File: src/rtl/button_repeat.sv
// button_repeat: turns a debounced button level into paddle-step strobes.
// A press gives one strobe. Holding the button gives another strobe after
// INIT_DELAY cycles, then one every REPEAT_PERIOD cycles until release.
// Optional feature macro: RELEASE_PULSE_EN adds a one-cycle release_pulse
// output when a tracked press is released.
module button_repeat #(
  parameter int INIT_DELAY    = 25_000_000,
  parameter int REPEAT_PERIOD = 5_000_000,
  parameter int CNT_W         = 25
) (
  input  logic clk,
  input  logic rst_n,
  input  logic btn,
  input  logic enable,
  output logic step,
  output logic held
`ifdef RELEASE_PULSE_EN
  ,
  output logic release_pulse
`endif
);

  typedef enum logic [1:0] {IDLE, DELAY, REPEAT} state_t;

  localparam logic [CNT_W-1:0] INIT_LAST = CNT_W'(INIT_DELAY - 1);
  localparam logic [CNT_W-1:0] REP_LAST  = CNT_W'(REPEAT_PERIOD - 1);

  state_t             state_q, state_d;
  logic [CNT_W-1:0]   cnt_q, cnt_d;
  logic               step_q, step_d;
  logic               held_q, held_d;
  logic               btn_q;
  logic               rise;

  // btn_q resets high so a button held through reset never looks like a press.
  assign rise = btn & ~btn_q;

  // State, counter, registered outputs and the button history register.
  always_ff @(posedge clk) begin
    if (!rst_n) begin
      state_q <= IDLE;
      cnt_q   <= '0;
      step_q  <= 1'b0;
      held_q  <= 1'b0;
      btn_q   <= 1'b1;
    end else begin
      state_q <= state_d;
      cnt_q   <= cnt_d;
      step_q  <= step_d;
      held_q  <= held_d;
      btn_q   <= btn;
    end
  end

  // Next-state logic: release or disable always wins over a terminal count.
  always_comb begin
    state_d = state_q;
    cnt_d   = cnt_q;
    step_d  = 1'b0;
    unique case (state_q)
      IDLE: begin
        if (enable && rise) begin
          step_d  = 1'b1;
          cnt_d   = '0;
          state_d = DELAY;
        end
      end
      DELAY: begin
        if (!btn || !enable) begin
          state_d = IDLE;
          cnt_d   = '0;
        end else if (cnt_q == INIT_LAST) begin
          step_d  = 1'b1;
          cnt_d   = '0;
          state_d = REPEAT;
        end else begin
          cnt_d = cnt_q + CNT_W'(1);
        end
      end
      REPEAT: begin
        if (!btn || !enable) begin
          state_d = IDLE;
          cnt_d   = '0;
        end else if (cnt_q == REP_LAST) begin
          step_d = 1'b1;
          cnt_d  = '0;
        end else begin
          cnt_d = cnt_q + CNT_W'(1);
        end
      end
      default: begin
        state_d = IDLE;
        cnt_d   = '0;
      end
    endcase
    held_d = (state_d != IDLE);
  end

  assign step = step_q;
  assign held = held_q;

`ifdef RELEASE_PULSE_EN
  logic fall;
  logic rel_q;

  assign fall = ~btn & btn_q;

  // Pulse only when a press is still being tracked; a disabled FSM is silent.
  always_ff @(posedge clk) begin
    if (!rst_n) rel_q <= 1'b0;
    else        rel_q <= fall && (state_q != IDLE);
  end

  assign release_pulse = rel_q;
`endif

endmodule

File: config.mk
export PLATFORM = ihp-sg13g2
export DESIGN_NAME = button_repeat
export DESIGN_NICKNAME = d
export VERILOG_FILES = /design/src/rtl/button_repeat.sv
export SDC_FILE = /design/constraint.sdc
export NUM_CORES = 1
export LEC_CHECK = 0
export ABC_AREA = 0
export BUFFER_PORTS_ARGS = -buffer_cell sg13g2_buf_2
export CAP_MARGIN = 30
export CORE_MARGIN = 25
export CORE_UTILIZATION = 50
export CTS_CLUSTER_DIAMETER = 120
export DETAILED_ROUTE_END_ITERATION = 8
export PLACE_DENSITY_LB_ADDON = 0.15
export SETUP_SLACK_MARGIN = 0.05
export SKIP_LAST_GASP = 1
export SYNTH_ARGS = -nofsm -noshare
export SYNTH_HDL_FRONTEND = slang
export SYNTH_SLANG_ARGS = --single-unit
File: constraint.sdc
create_clock -name clk -period 1.3 [get_ports clk]
set_input_delay 0.26 -clock clk [delete_from_list [all_inputs] [get_ports clk]]
set_output_delay 0.26 -clock clk [all_outputs]
set_load 0.005 [all_outputs]
; Yosys cells after proc, flatten, opt, wreduce, memory -nomap -nowiden
; Index checks and enable logic that the tools add are counted.
; W data, S select, Z words.
[word_totals]
regBits = 30
inputBits = 4
out_inout_bits = 2
elab_cells = 36
[classes]
n_addsub = 1
n_eq_ne = 5
mux = 17
bitwise = 2
n_reduce_logical = 6
[op_table]
columns = cell, count
row1 = $mux W25, 5
row2 = $pmux W25 S3, 1
row3 = $add A25 B1 Y25 const B, 1
row4 = $eq A25 B23 Y1 const B, 1
row5 = $eq A25 B25 Y1 const B, 1
row6 = $mux W2, 4
row7 = $pmux W2 S3, 1
row8 = $mux W1, 5
row9 = $pmux W1 S3, 1
row10 = $eq A2 B1 Y1 const B, 1
row11 = $eq A2 B2 Y1 const B, 1
row12 = $logic_not A1 Y1, 2
row13 = $logic_not A2 Y1, 1
row14 = $ne A2 B2 Y1 const B, 1
row15 = $reduce_bool A2 Y1, 1
row16 = $and A1 B1 Y1, 1
row17 = $logic_and A1 B1 Y1, 1
row18 = $logic_or A1 B1 Y1, 1
row19 = $not A1 Y1, 1

; Depth between registers and ports, before layout
; Gate-level depths: netlist (run 1).
[depth]
depth_word = 6
depth_mapped = 7
mapped_depth_nobuf = 6

; Least setup slack after synthesis (run 1)
; Ideal clock, no wire load.
[synth_timing]
path_type = register to register
start = register cnt_q[3]
end = register cnt_q[23]
t_arrival_ns = 1.124
required_ns = 1.177
setup_slack_ns = 0.053
path_stages_with_launch = 7
period_less_slack_ns = 1.247
cell_sequence = dfrbpq_1 > nand4_1 > nor4_2 > and3_2 > and4_1 > nand3b_1 > a21oi_1
[synth_between]
elab_chain_len = 4
elab_cells_between_ends = 8
classes_between = 1 x add/sub / 2 x eq/ne / 5 x mux
[synth_rtl]
columns = element, line
row1 = "start, declared", 29  ; logic [CNT_W-1:0] cnt_q, cnt_d;
row2 = "start signal, assigned", 48  ; cnt_q <= cnt_d;
row3 = $add A25 B1 Y25 (tied with other cells), "77, 88"
row4 = $mux W25 (on tied branches), "84, 72"
row5 = $mux W25 (on tied branches), "81, 69"
row6 = $pmux W25 S3 *, 60  ; unique case (state_q)
; Every way passes the cells marked *; elsewhere a longest branch is shown, timed or not.
; A chain may end at the register's enable or synchronous reset.

; Worst setup path in the final report (run 1)
[layout_timing]
start = register cnt_q[20]
end = register cnt_q[6]
[layout_between]
elab_chain_len = 4
elab_cells_between_ends = 7
classes_between = 2 x eq/ne / 5 x mux
[layout_rtl]
columns = element, line
row1 = $eq A25 B23 Y1 / $eq A25 B25 Y1 (equally long branches), "84, 72"
row2 = $mux W25 (on tied branches), "84, 72"
row3 = $mux W25 (on tied branches), "81, 69"
row4 = $pmux W25 S3 *, 60
; Marked as above.

==> results.md, run 1 <==
* Post-route ant nets at 0
* Detailed Route WL at 5310 µm
* # placed instances at 246
* First-pass GRT wire length at 8450 µm
* Post-synthesis register bit count at 30
* Commonest non-fill, non-tap cell in the layout: buf_1
* Worst slew pin tran at 0.164 ns
* RSZ-0062 raised after global routing: yes
* Worst-case clock buffer depth at 2
* I/O pin cnt at 6
* Final Setup Violations at 0
* Root buf cell: buf_4
* Via count at 1485
* Initial core utilization at 0.540
* Mapped Area at 0.00296 mm²
* Metal4 WL at 193 µm
* Post-synthesis sequential area ratio at 0.497
* Dpl hpwl at 3960 µm
* Final core utilization at 0.691
* Clock skew at 0.00765 ns
* Syn Area/Cell at 16.3 µm²
* WL Metal3 at 2020 µm
* Final Critical Period at 1.26 ns
* Hold EP: btn_q
* Inserted Diodes at 0
* Clock-pin slew on the worst setup and hold paths at 0.04 ns
* Lkg Pwr at 0.124 µW
* Most frequent cells in the layout: buf_1 (38), tiehi (30), dfrbpq_1 (23), nor2_1 (18), nand2_1 (16)
* Clock power frac at 0.268
* Synth unique cells at 29
* Max_cap viols at 0
* Synth Instances at 181
* Final Hold Viols at 0
* Tot GR Track Use at 0.0481
* Layout cell share with drive strength beyond 1 at 0.181
* Well Taps at 0
* # DRC at 0
* Synth top area share at 0.497
* Status: complete, no violations
* Non-filler cells, final at 270
* Slew HR at 0.935
* Crit path DAT at 1.37 ns
* Clock Latency Late Sink at 0.22 ns
* Startpoint type of the worst setup path: flop
* Worst R2R Setup Slack at 0.04 ns
* WS Path Type: flop to flop
* Antenna violations before repair at 0
* Ranking of synthesized cells by area: dfrbpq_1 (50%), nor2_1 (5.9%), xor2_1 (5.4%)
* DRT Metal2 WL at 3100 µm
* Yosys warnings at 1
* Reg2reg end: cnt_q[6]
* Clock tree sinks at 30
* Core footprint at 0.00548 mm²
* Drt wl/cell at 19.7 µm
* NetSw at 255 µW
* Max VDD drop at 3.06 mV
* Worst Path Required at 1.41 ns
* Cts hold-fix bufs at 0
* First drt pass iteration count at 4
* Max-fanout violation count at 0
* CTS tree: done
* Fmax at 0.792 GHz
* RePlAce Congestion at 0.485
* Die area at 0.0161 mm²
* Internal Pwr Total at 1520 µW
* Logic pwr share at 0.027
* Die X at 127 µm
* Number of global-route vias before repair at 1436
* Sequential share of power at 0.705
* Largest net degree at the start of global routing at 9
* Crit Path Max Fanout at 4
* Final period util at 0.971
* Sw Share at 0.143
* Layout area overhead at 28.0%
* IO Port Bufs at 5
* Final net count at 274
* Chip Height at 127 µm
* Nature of the critical path endpoint: flop
* Top FF cell, synth: dfrbpq_1
* DR vias/cell at 5.50
* H-tree levels at 3
* Power per cell area at 469 mW/mm²
* Worst Hold Class: primary input to flop
* Reg2reg path depth at 7
* FP Rows at 19
* DR iter-0 viols at 91
* Final Slew Violations at 0
* Overflow left after global routing at 0
* HP Start: rst_n
* Hold path cells at 2
* Leading area contributor after synthesis: dfrbpq_1
* Worst R2R Start: cnt_q[20]
* Total CTS buffers at 9
* Tot Pwr at 1780 µW
[synth_stat cells, drive strengths merged, types with 5 or more instances]
| cell | n |
|---|---|
| or2 | 5 |
| nand2b | 6 |
| dfrbpq | 30 |
| a21oi | 7 |
| xor2 | 11 |
| o21ai | 6 |
| xnor2 | 10 |
| nor2 | 24 |
| nand2 | 18 |
| nand4 | 13 |
| and2 | 7 |
| inv | 7 |
| nand3 | 9 |
[routing by layer]
metal   part of all wire  global-route usage
Metal3              0.38              0.0683
Metal4             0.036             0.00203
Metal2              0.58               0.129
Metal5           0.00075                   0
[how the worst max path moves through the flow]
stage / start / end / slack [ns] / cells after the start
after global routing: cnt_q[20] / cnt_q[18] / -0.04 / 7
after floorplan: cnt_q[3] / cnt_q[23] / 0.05 / 6
after detailed placement: cnt_q[21] / cnt_q[6] / -0.07 / 6
final: cnt_q[20] / cnt_q[6] / 0.04 / 7
after CTS: cnt_q[21] / cnt_q[6] / 0.05 / 7
after global placement: cnt_q[5] / cnt_q[19] / 0.02 / 7
[power by group through the flow]
stage / Sequential, µW / Clock, µW / Combinational (µW)
floorplan: 1270 / 0 / 28.2
global placement: 1270 / 0 / 43.5
detailed placement: 1270 / 0 / 44.6
CTS: 1250 / 492 / 45.2
global route: 1250 / 537 / 54.6
finish: 1250 / 477 / 47.5
[registers in the layout, summed over array words and instances, names as in the netlist]
signal and cells:
btn_q 1, cnt_q 25, held 1, step 1
state_q 2
[kinds of logic (layout without fill, tap and decap cells)]
group,Yosys count,after routing,synth area share
buf+inv,9,69,0.0178
other cells,1,30,0.00245
xor+xnor,21,21,0.103
simple gates,101,101,0.313
flops,30,30,0.497
compound gates,19,19,0.0674
[stage by stage]
step	setup slack [ns]	hold slack [ns]	area, µm²	setup TNS, ns
floorplan	0.0527	0.292	3170	0
global placement	0.0180	0.316	3450	0
detailed placement	-0.0688	0.325	3450	-0.368
CTS	0.0497	0.204	3670	0
global route	-0.0411	0.199	3790	-0.129
finish	0.0382	0.209	3790	0
[cell type report]
cell class | count | area [µm²]
multi-input cells | 141 | 1510
tie cells | 30 | 218
clock inverters | 2 | 10.9
flip-flops and latches | 30 | 1480
repair buffers | 51 | 399
inverters | 7 | 38.1
clock buffers | 9 | 131
fillers | 263 | 1690
[worst max-delay path, cell delays in order, from the launching register on]
cell,delay [ns]
dfrbpq_2,0.21
nor4_2,0.18
and4_1,0.20
nand4_1,0.15
a22oi_1,0.13
buf_2,0.13
a21oi_2,0.07
and2_1,0.09
[timing repair]
| item | in CTS | in global routing |
|---|---|---|
| setup buffers | 4 | 9 |
| cloned | 0 | 0 |
| pin swaps | 6 | 19 |
| setup endpoints to repair | 16 | 18 |
| resized for setup | 8 | 17 |
(Power assumes the default switching activity.)
==> inputs of run 2 (changes only) <==
GPL_ROUTABILITY_DRIVEN = 0   (was default)
clock period = 1.51 ns   (was 1.3 ns; I/O delays follow)
==> results.md, run 2 (synthesis results as in run 1) <==
* Root buf cell: buf_4 (unchanged)
* Worst R2R Start: cnt_q[4] (was cnt_q[20])
* Die X at 127 µm (unchanged)
* Internal Pwr Total at 1310 µW (was 1520 µW)
* Reg2reg end: cnt_q[9] (was cnt_q[6])
* Core footprint at 0.00548 mm² (unchanged)
* Final non-filler cell area at 0.00344 mm² (was 0.00379 mm²)
* Overflow left after global routing at 0 (unchanged)
* # DRC at 0 (unchanged)
* Max VDD drop at 2.66 mV (was 3.06 mV)
* Final Hold Viols at 0 (unchanged)
* Hold path cells at 2 (unchanged)
* Chip Height at 127 µm (unchanged)
* WL Metal3 at 1880 µm (was 2020 µm)
* IO Port Bufs at 5 (unchanged)
* CP max stage delay at 0.26 ns (was 0.21 ns)
* Top Registers: cnt_q (25), state_q (2) (unchanged)
* Placed Area at 0.00325 mm² (was 0.00345 mm²)
* Clock-pin slew on the worst setup and hold paths at 0.04 ns (about the same)
* Worst Hold Class: primary input to flop (unchanged)
* Setup TNS at 0 ns (unchanged)
* Power per cell area at 443 mW/mm² (was 469 mW/mm²)
* Max-fanout violation count at 0 (unchanged)
* Antenna violations before repair at 0 (unchanged)
* Worst Path Required at 1.61 ns (was 1.41 ns)
* FP Rows at 19 (unchanged)
* Metal4 WL at 231 µm (was 193 µm)
* Hold EP: btn_q (unchanged)
* Final Critical Period at 1.34 ns (was 1.26 ns)
* Worst slew pin tran at 0.271 ns (was 0.164 ns)
* Setup ws final at 0.169 ns (was 0.0382 ns)
* H-tree levels at 3 (unchanged)
* Clock Latency Late Sink at 0.22 ns (about the same)
* Dpl hpwl at 3690 µm (was 3960 µm)
* Drt wl/cell at 20.3 µm (was 19.7 µm)
* Final net count at 239 (was 274)
* NetSw at 211 µW (was 255 µW)
* Sequential share of power at 0.710 (was 0.705)
* Top reg by flops: cnt_q (unchanged)
* Sw Share at 0.139 (was 0.143)
* Clock tree sinks at 30 (unchanged)
* Slowest stage cell, crit path: nand4_1 (was dfrbpq_2)
* DRT Metal2 WL at 2650 µm (was 3100 µm)
* Die area at 0.0161 mm² (unchanged)
* Well Taps at 0 (unchanged)
* Layout area overhead at 16.1% (was 28.0%)
* Commonest non-fill, non-tap cell in the layout: tiehi (was buf_1)
* Detailed Route WL at 4760 µm (was 5310 µm)
* Initial core utilization at 0.540 (unchanged)
* Startpoint type of the worst setup path: flop (unchanged)
* Post-route ant nets at 0 (unchanged)
* Status: complete, no violations (unchanged)
* Crit path DAT at 1.44 ns (was 1.37 ns)
* Slew HR at 0.892 (was 0.935)
* Lkg Pwr at 0.139 µW (was 0.124 µW)
* DR iter-0 viols at 98 (was 91)
* Fmax at 0.746 GHz (was 0.792 GHz)
* WS Path Type: flop to flop (unchanged)
* Max_cap viols at 0 (unchanged)
* Worst R2R Setup Slack at 0.17 ns (was 0.04 ns)
* Most frequent cells in the layout: tiehi (30), dfrbpq_1 (27), nor2_1 (24), nand2_1 (18), nand4_1 (13) (was buf_1 (38), tiehi (30), dfrbpq_1 (23), nor2_1 (18), nand2_1 (16))
* Clock power frac at 0.266 (was 0.268)
* Worst-case clock buffer depth at 2 (unchanged)
* CTS tree: done (unchanged)
* Crit Path Max Fanout at 6 (was 4)
* DR vias/cell at 5.72 (was 5.50)
* Nature of the critical path endpoint: flop (unchanged)
* Worst slack, placed at 0.0376 ns (was -0.0688 ns)
* Layout cell share with drive strength beyond 1 at 0.115 (was 0.181)
* Final Slew Violations at 0 (unchanged)
* Via count at 1344 (was 1485)
* Final period util at 0.888 (was 0.971)
* Logic pwr share at 0.025 (was 0.027)
* Final Setup Violations at 0 (unchanged)
* Max layer used: Metal4 (was Metal5)
* First drt pass iteration count at 4 (unchanged)
* Max FFs per register at 25 (unchanged)
* Tot GR Track Use at 0.0471 (was 0.0481)
* Reg2reg path depth at 7 (unchanged)
* Largest net degree at the start of global routing at 9 (unchanged)
* First-pass GRT wire length at 8180 µm (was 8450 µm)
* Clock skew at 0.00374 ns (was 0.00765 ns)
* Number of global-route vias before repair at 1325 (was 1436)
* Cts hold-fix bufs at 0 (unchanged)
* Critical path cell sequence: nand4_1 -> buf_2 -> nor2_1 -> nand4_1 -> nor2_1 -> xor2_1 -> and2_1 (was nor4_2 -> and4_1 -> nand4_1 -> a22oi_1 -> buf_2 -> a21oi_2 -> and2_1)
* RSZ-0062 raised after global routing: no (was yes)
* I/O pin cnt at 6 (unchanged)
* Inserted Diodes at 0 (unchanged)
* Final core utilization at 0.627 (was 0.691)
* Total CTS buffers at 9 (unchanged)
* HP Start: rst_n (unchanged)
run 2: timing repair:
action                                  in CTS  in global routing
setup buffers                                2                  3
resized for setup                            0                  5
endpoints found under the setup margin       2                  9
pin swaps                                    3                  4
run 2: power by group through the flow:
| stage | logic [µW] | registers [µW] | clock network [µW] |
|---|---|---|---|
| floorplan | 24.3 | 1090 | 0 |
| global placement | 35.5 | 1090 | 0 |
| detailed placement | 36.5 | 1090 | 0 |
| CTS | 36.6 | 1080 | 418 |
| global route | 43.8 | 1080 | 464 |
| finish | 37.4 | 1080 | 404 |
run 2: stage by stage:
stage | std cells | power (µW) | hold slack (ns)
2_1_floorplan | 210 | 1110 | 0.292
3_3_place_gp | 219 | 1130 | 0.321
3_5_place_dp | 219 | 1130 | 0.322
4_1_cts | 232 | 1530 | 0.246
5_1_grt | 235 | 1590 | 0.247
6_report | 235 | 1520 | 0.255
run 2: final cells by class:
cell class              instances  area (µm²)
fillers                       297        2040
flip-flops and latches         30        1480
multi-input cells             141        1430
tie cells                      30         218
repair buffers                 16         132
clock buffers                   9         131
inverters                       7        38.1
clock inverters                 2        10.9
run 2: how the worst max path moves through the flow:
stage                          from   endpoint  slack, ns
after floorplan            cnt_q[3]  cnt_q[23]       0.26
after global placement    cnt_q[13]  cnt_q[23]       0.09
after detailed placement  cnt_q[13]  cnt_q[23]       0.04
after CTS                 cnt_q[13]  cnt_q[23]       0.10
after global routing      cnt_q[10]  cnt_q[19]       0.05
final                      cnt_q[4]   cnt_q[9]       0.17
run 2: layer usage:
layer | global-route usage | vias up
Metal1 | - | 729
Metal2 | 0.131 | 577
Metal3 | 0.0651 | 38
Metal4 | 0 | 0
Metal5 | 0 | -
run 2: worst max-delay path, delay by kind of cell (launching register included):
family,cells,cell delay (ns)
flops,1,0.21
buf+inv,1,0.11
simple gates,5,0.77
xor+xnor,1,0.13
==> inputs of run 3 (changes only) <==
CTS_CLUSTER_SIZE = 4   (was default)
GPL_TIMING_DRIVEN = 0   (was default)
==> results.md, run 3 (synthesis results as in run 1) <==
* # placed instances at 218 (was 219)
* Top reg by flops: cnt_q (unchanged)
* Total CTS buffers at 9 (unchanged)
* FP Rows at 19 (unchanged)
* Multi-input gate area at 0.00146 mm² (was 0.00143 mm²)
* Drt wl/cell at 19.7 µm (was 20.3 µm)
* Final Critical Period at 1.37 ns (was 1.34 ns)
* Sequential cell area at 0.00147 mm² (was 0.00148 mm²)
* Worst slew pin tran at 0.287 ns (was 0.271 ns)
* Lkg Pwr at 0.137 µW (was 0.139 µW)
* Nature of the critical path endpoint: flop (unchanged)
* Max_cap viols at 0 (unchanged)
* CP bufs+invs at 0 (was 1)
* Final Setup Violations at 0 (unchanged)
* Worst Hold Class: primary input to flop (unchanged)
* Startpoint type of the worst setup path: flop (unchanged)
* Number of global-route vias before repair at 1314 (was 1325)
* Final Slew Violations at 0 (unchanged)
* Largest delay share family, worst path: simple AND/OR/NAND/NOR gates (unchanged)
* Crit Path Max Fanout at 5 (was 6)
* Most frequent cells in the layout: tiehi (30), dfrbpq_1 (28), nor2_1 (23), nand2_1 (18), nand4_1 (13) (was tiehi (30), dfrbpq_1 (27), nor2_1 (24), nand2_1 (18), nand4_1 (13))
* Clock Latency Late Sink at 0.22 ns (about the same)
* First drt pass iteration count at 6 (was 4)
* Slowest stage cell, crit path: dfrbpq_1 (was nand4_1)
* Worst Path Required at 1.60 ns (was 1.61 ns)
* Internal Pwr Total at 1310 µW (about the same)
* Tot GR Track Use at 0.0436 (was 0.0471)
* Slew HR at 0.886 (was 0.892)
* # DRC at 0 (unchanged)
* Max VDD drop at 2.74 mV (was 2.66 mV)
* Largest net degree at the start of global routing at 9 (unchanged)
* Max FFs per register at 25 (unchanged)
* DR vias/cell at 5.83 (was 5.72)
* Power per cell area at 442 mW/mm² (was 443 mW/mm²)
* First-pass GRT wire length at 7750 µm (was 8180 µm)
* Chip Height at 127 µm (unchanged)
* Core footprint at 0.00548 mm² (unchanged)
* Worst-case clock buffer depth at 2 (unchanged)
* Max-fanout violation count at 0 (unchanged)
* Inserted Diodes at 0 (unchanged)
* I/O pin cnt at 6 (unchanged)
* WS Path Type: flop to flop (unchanged)
* IO Port Bufs at 5 (unchanged)
* Well Taps at 0 (unchanged)
* Via count at 1353 (was 1344)
* Layout cell share with drive strength beyond 1 at 0.116 (was 0.115)
* Sequential share of power at 0.711 (was 0.710)
* Clock power frac at 0.264 (was 0.266)
* Worst R2R Setup Slack at 0.14 ns (was 0.17 ns)
* Initial core utilization at 0.540 (unchanged)
* Final Hold Viols at 0 (unchanged)
* RSZ-0062 raised after global routing: no (unchanged)
* Critical path cell sequence: nand4_1 -> nor4_2 -> and3_2 -> and4_1 -> nand3b_1 -> a21oi_1 (was nand4_1 -> buf_2 -> nor2_1 -> nand4_1 -> nor2_1 -> xor2_1 -> and2_1)
* Post-route ant nets at 0 (unchanged)
* Antenna violations before repair at 0 (unchanged)
* Clock skew at 0.00491 ns (was 0.00374 ns)
* Layout area overhead at 16.1% (about the same)
* DR iter-0 viols at 107 (was 98)
* Sw Share at 0.137 (was 0.139)
* CP max stage delay at 0.24 ns (was 0.26 ns)
* NetSw at 208 µW (was 211 µW)
* Final net count at 236 (was 239)
* Worst slack, placed at -0.0119 ns (was 0.0376 ns)
* Dpl hpwl at 3490 µm (was 3690 µm)
* Final period util at 0.910 (was 0.888)
* Crit path DAT at 1.47 ns (was 1.44 ns)
* Overflow left after global routing at 0 (unchanged)
* Top Registers: cnt_q (25), state_q (2) (unchanged)
* Non-filler cells, final at 232 (was 235)
* Logic pwr share at 0.025 (about the same)
* Die area at 0.0161 mm² (unchanged)
* H-tree levels at 3 (unchanged)
* Clock-pin slew on the worst setup and hold paths at 0.04 ns (about the same)
* Status: complete, no violations (unchanged)
* Die X at 127 µm (unchanged)
* Cts hold-fix bufs at 0 (unchanged)
* Root buf cell: buf_4 (unchanged)
* Fmax at 0.728 GHz (was 0.746 GHz)
* Clock tree sinks at 30 (unchanged)
* Commonest non-fill, non-tap cell in the layout: tiehi (unchanged)
* Setup ws final at 0.136 ns (was 0.169 ns)
* Detailed Route WL at 4560 µm (was 4760 µm)
* CTS tree: done (unchanged)
* Fillcell total at 297 (unchanged)
## run 3: path summary, 6_finish.rpt
path                  start        end  cells after the start
setup reg to reg  cnt_q[13]  cnt_q[23]                      6
hold / removal        rst_n      btn_q                      2
hold reg to reg    cnt_q[5]   cnt_q[5]                      2
setup / recovery  cnt_q[13]  cnt_q[23]                      6
## run 3: repair_timing
item	in CTS	in global routing
setup buffers	1	2
resized for setup	1	5
pin swaps	1	2
endpoints found under the setup margin	6	14
## run 3: stage by stage
| step | power [µW] | instance area (µm²) | hold WS (ns) | setup TNS, ns | utilization |
|---|---|---|---|---|---|
| after floorplan | 1110 | 3170 | 0.292 | 0 | - |
| after global placement | 1120 | 3220 | 0.313 | 0 | 0.587 |
| after detailed placement | 1130 | 3240 | 0.322 | -0.0493 | 0.591 |
| after CTS | 1530 | 3390 | 0.255 | 0 | 0.618 |
| after global routing | 1580 | 3430 | 0.248 | 0 | 0.627 |
| final | 1520 | 3430 | 0.264 | 0 | 0.627 |
## run 3: worst reg2reg max path: stages, from the launching register on
cell and delay (ns):
dfrbpq_1 0.24, nand4_1 0.18, nor4_2 0.16, and3_2 0.22
and4_1 0.24, nand3b_1 0.12, a21oi_1 0.09
## run 3: area by class of cell
cell class / instances / area share
buffer: 2 / 0.00423
timing repair buffer: 11 / 0.0275
clock buffer: 9 / 0.0380
sequential: 30 / 0.429
tie: 30 / 0.0634
clock inverter: 2 / 0.00317
multi-input combinational: 141 / 0.424
inverter: 7 / 0.0111
## run 3: routing by layer
layer	GRT usage	part of all wire	routed length, µm	up-vias
Metal1	-	-	-	719
Metal2	0.112	0.52	2380	586
Metal3	0.0671	0.43	1960	46
Metal4	0	0.046	211	2
Metal5	0	0.0029	13	-
## run 3: power groups by stage
| stage | logic (µW) | registers, µW | clock network, µW |
|---|---|---|---|
| final | 38.6 | 1080 | 400 |
| after global routing | 44.6 | 1080 | 454 |
| after detailed placement | 37.1 | 1090 | 0 |
| after global placement | 34.6 | 1090 | 0 |
| after CTS | 37.6 | 1080 | 413 |
| after floorplan | 24.3 | 1090 | 0 |
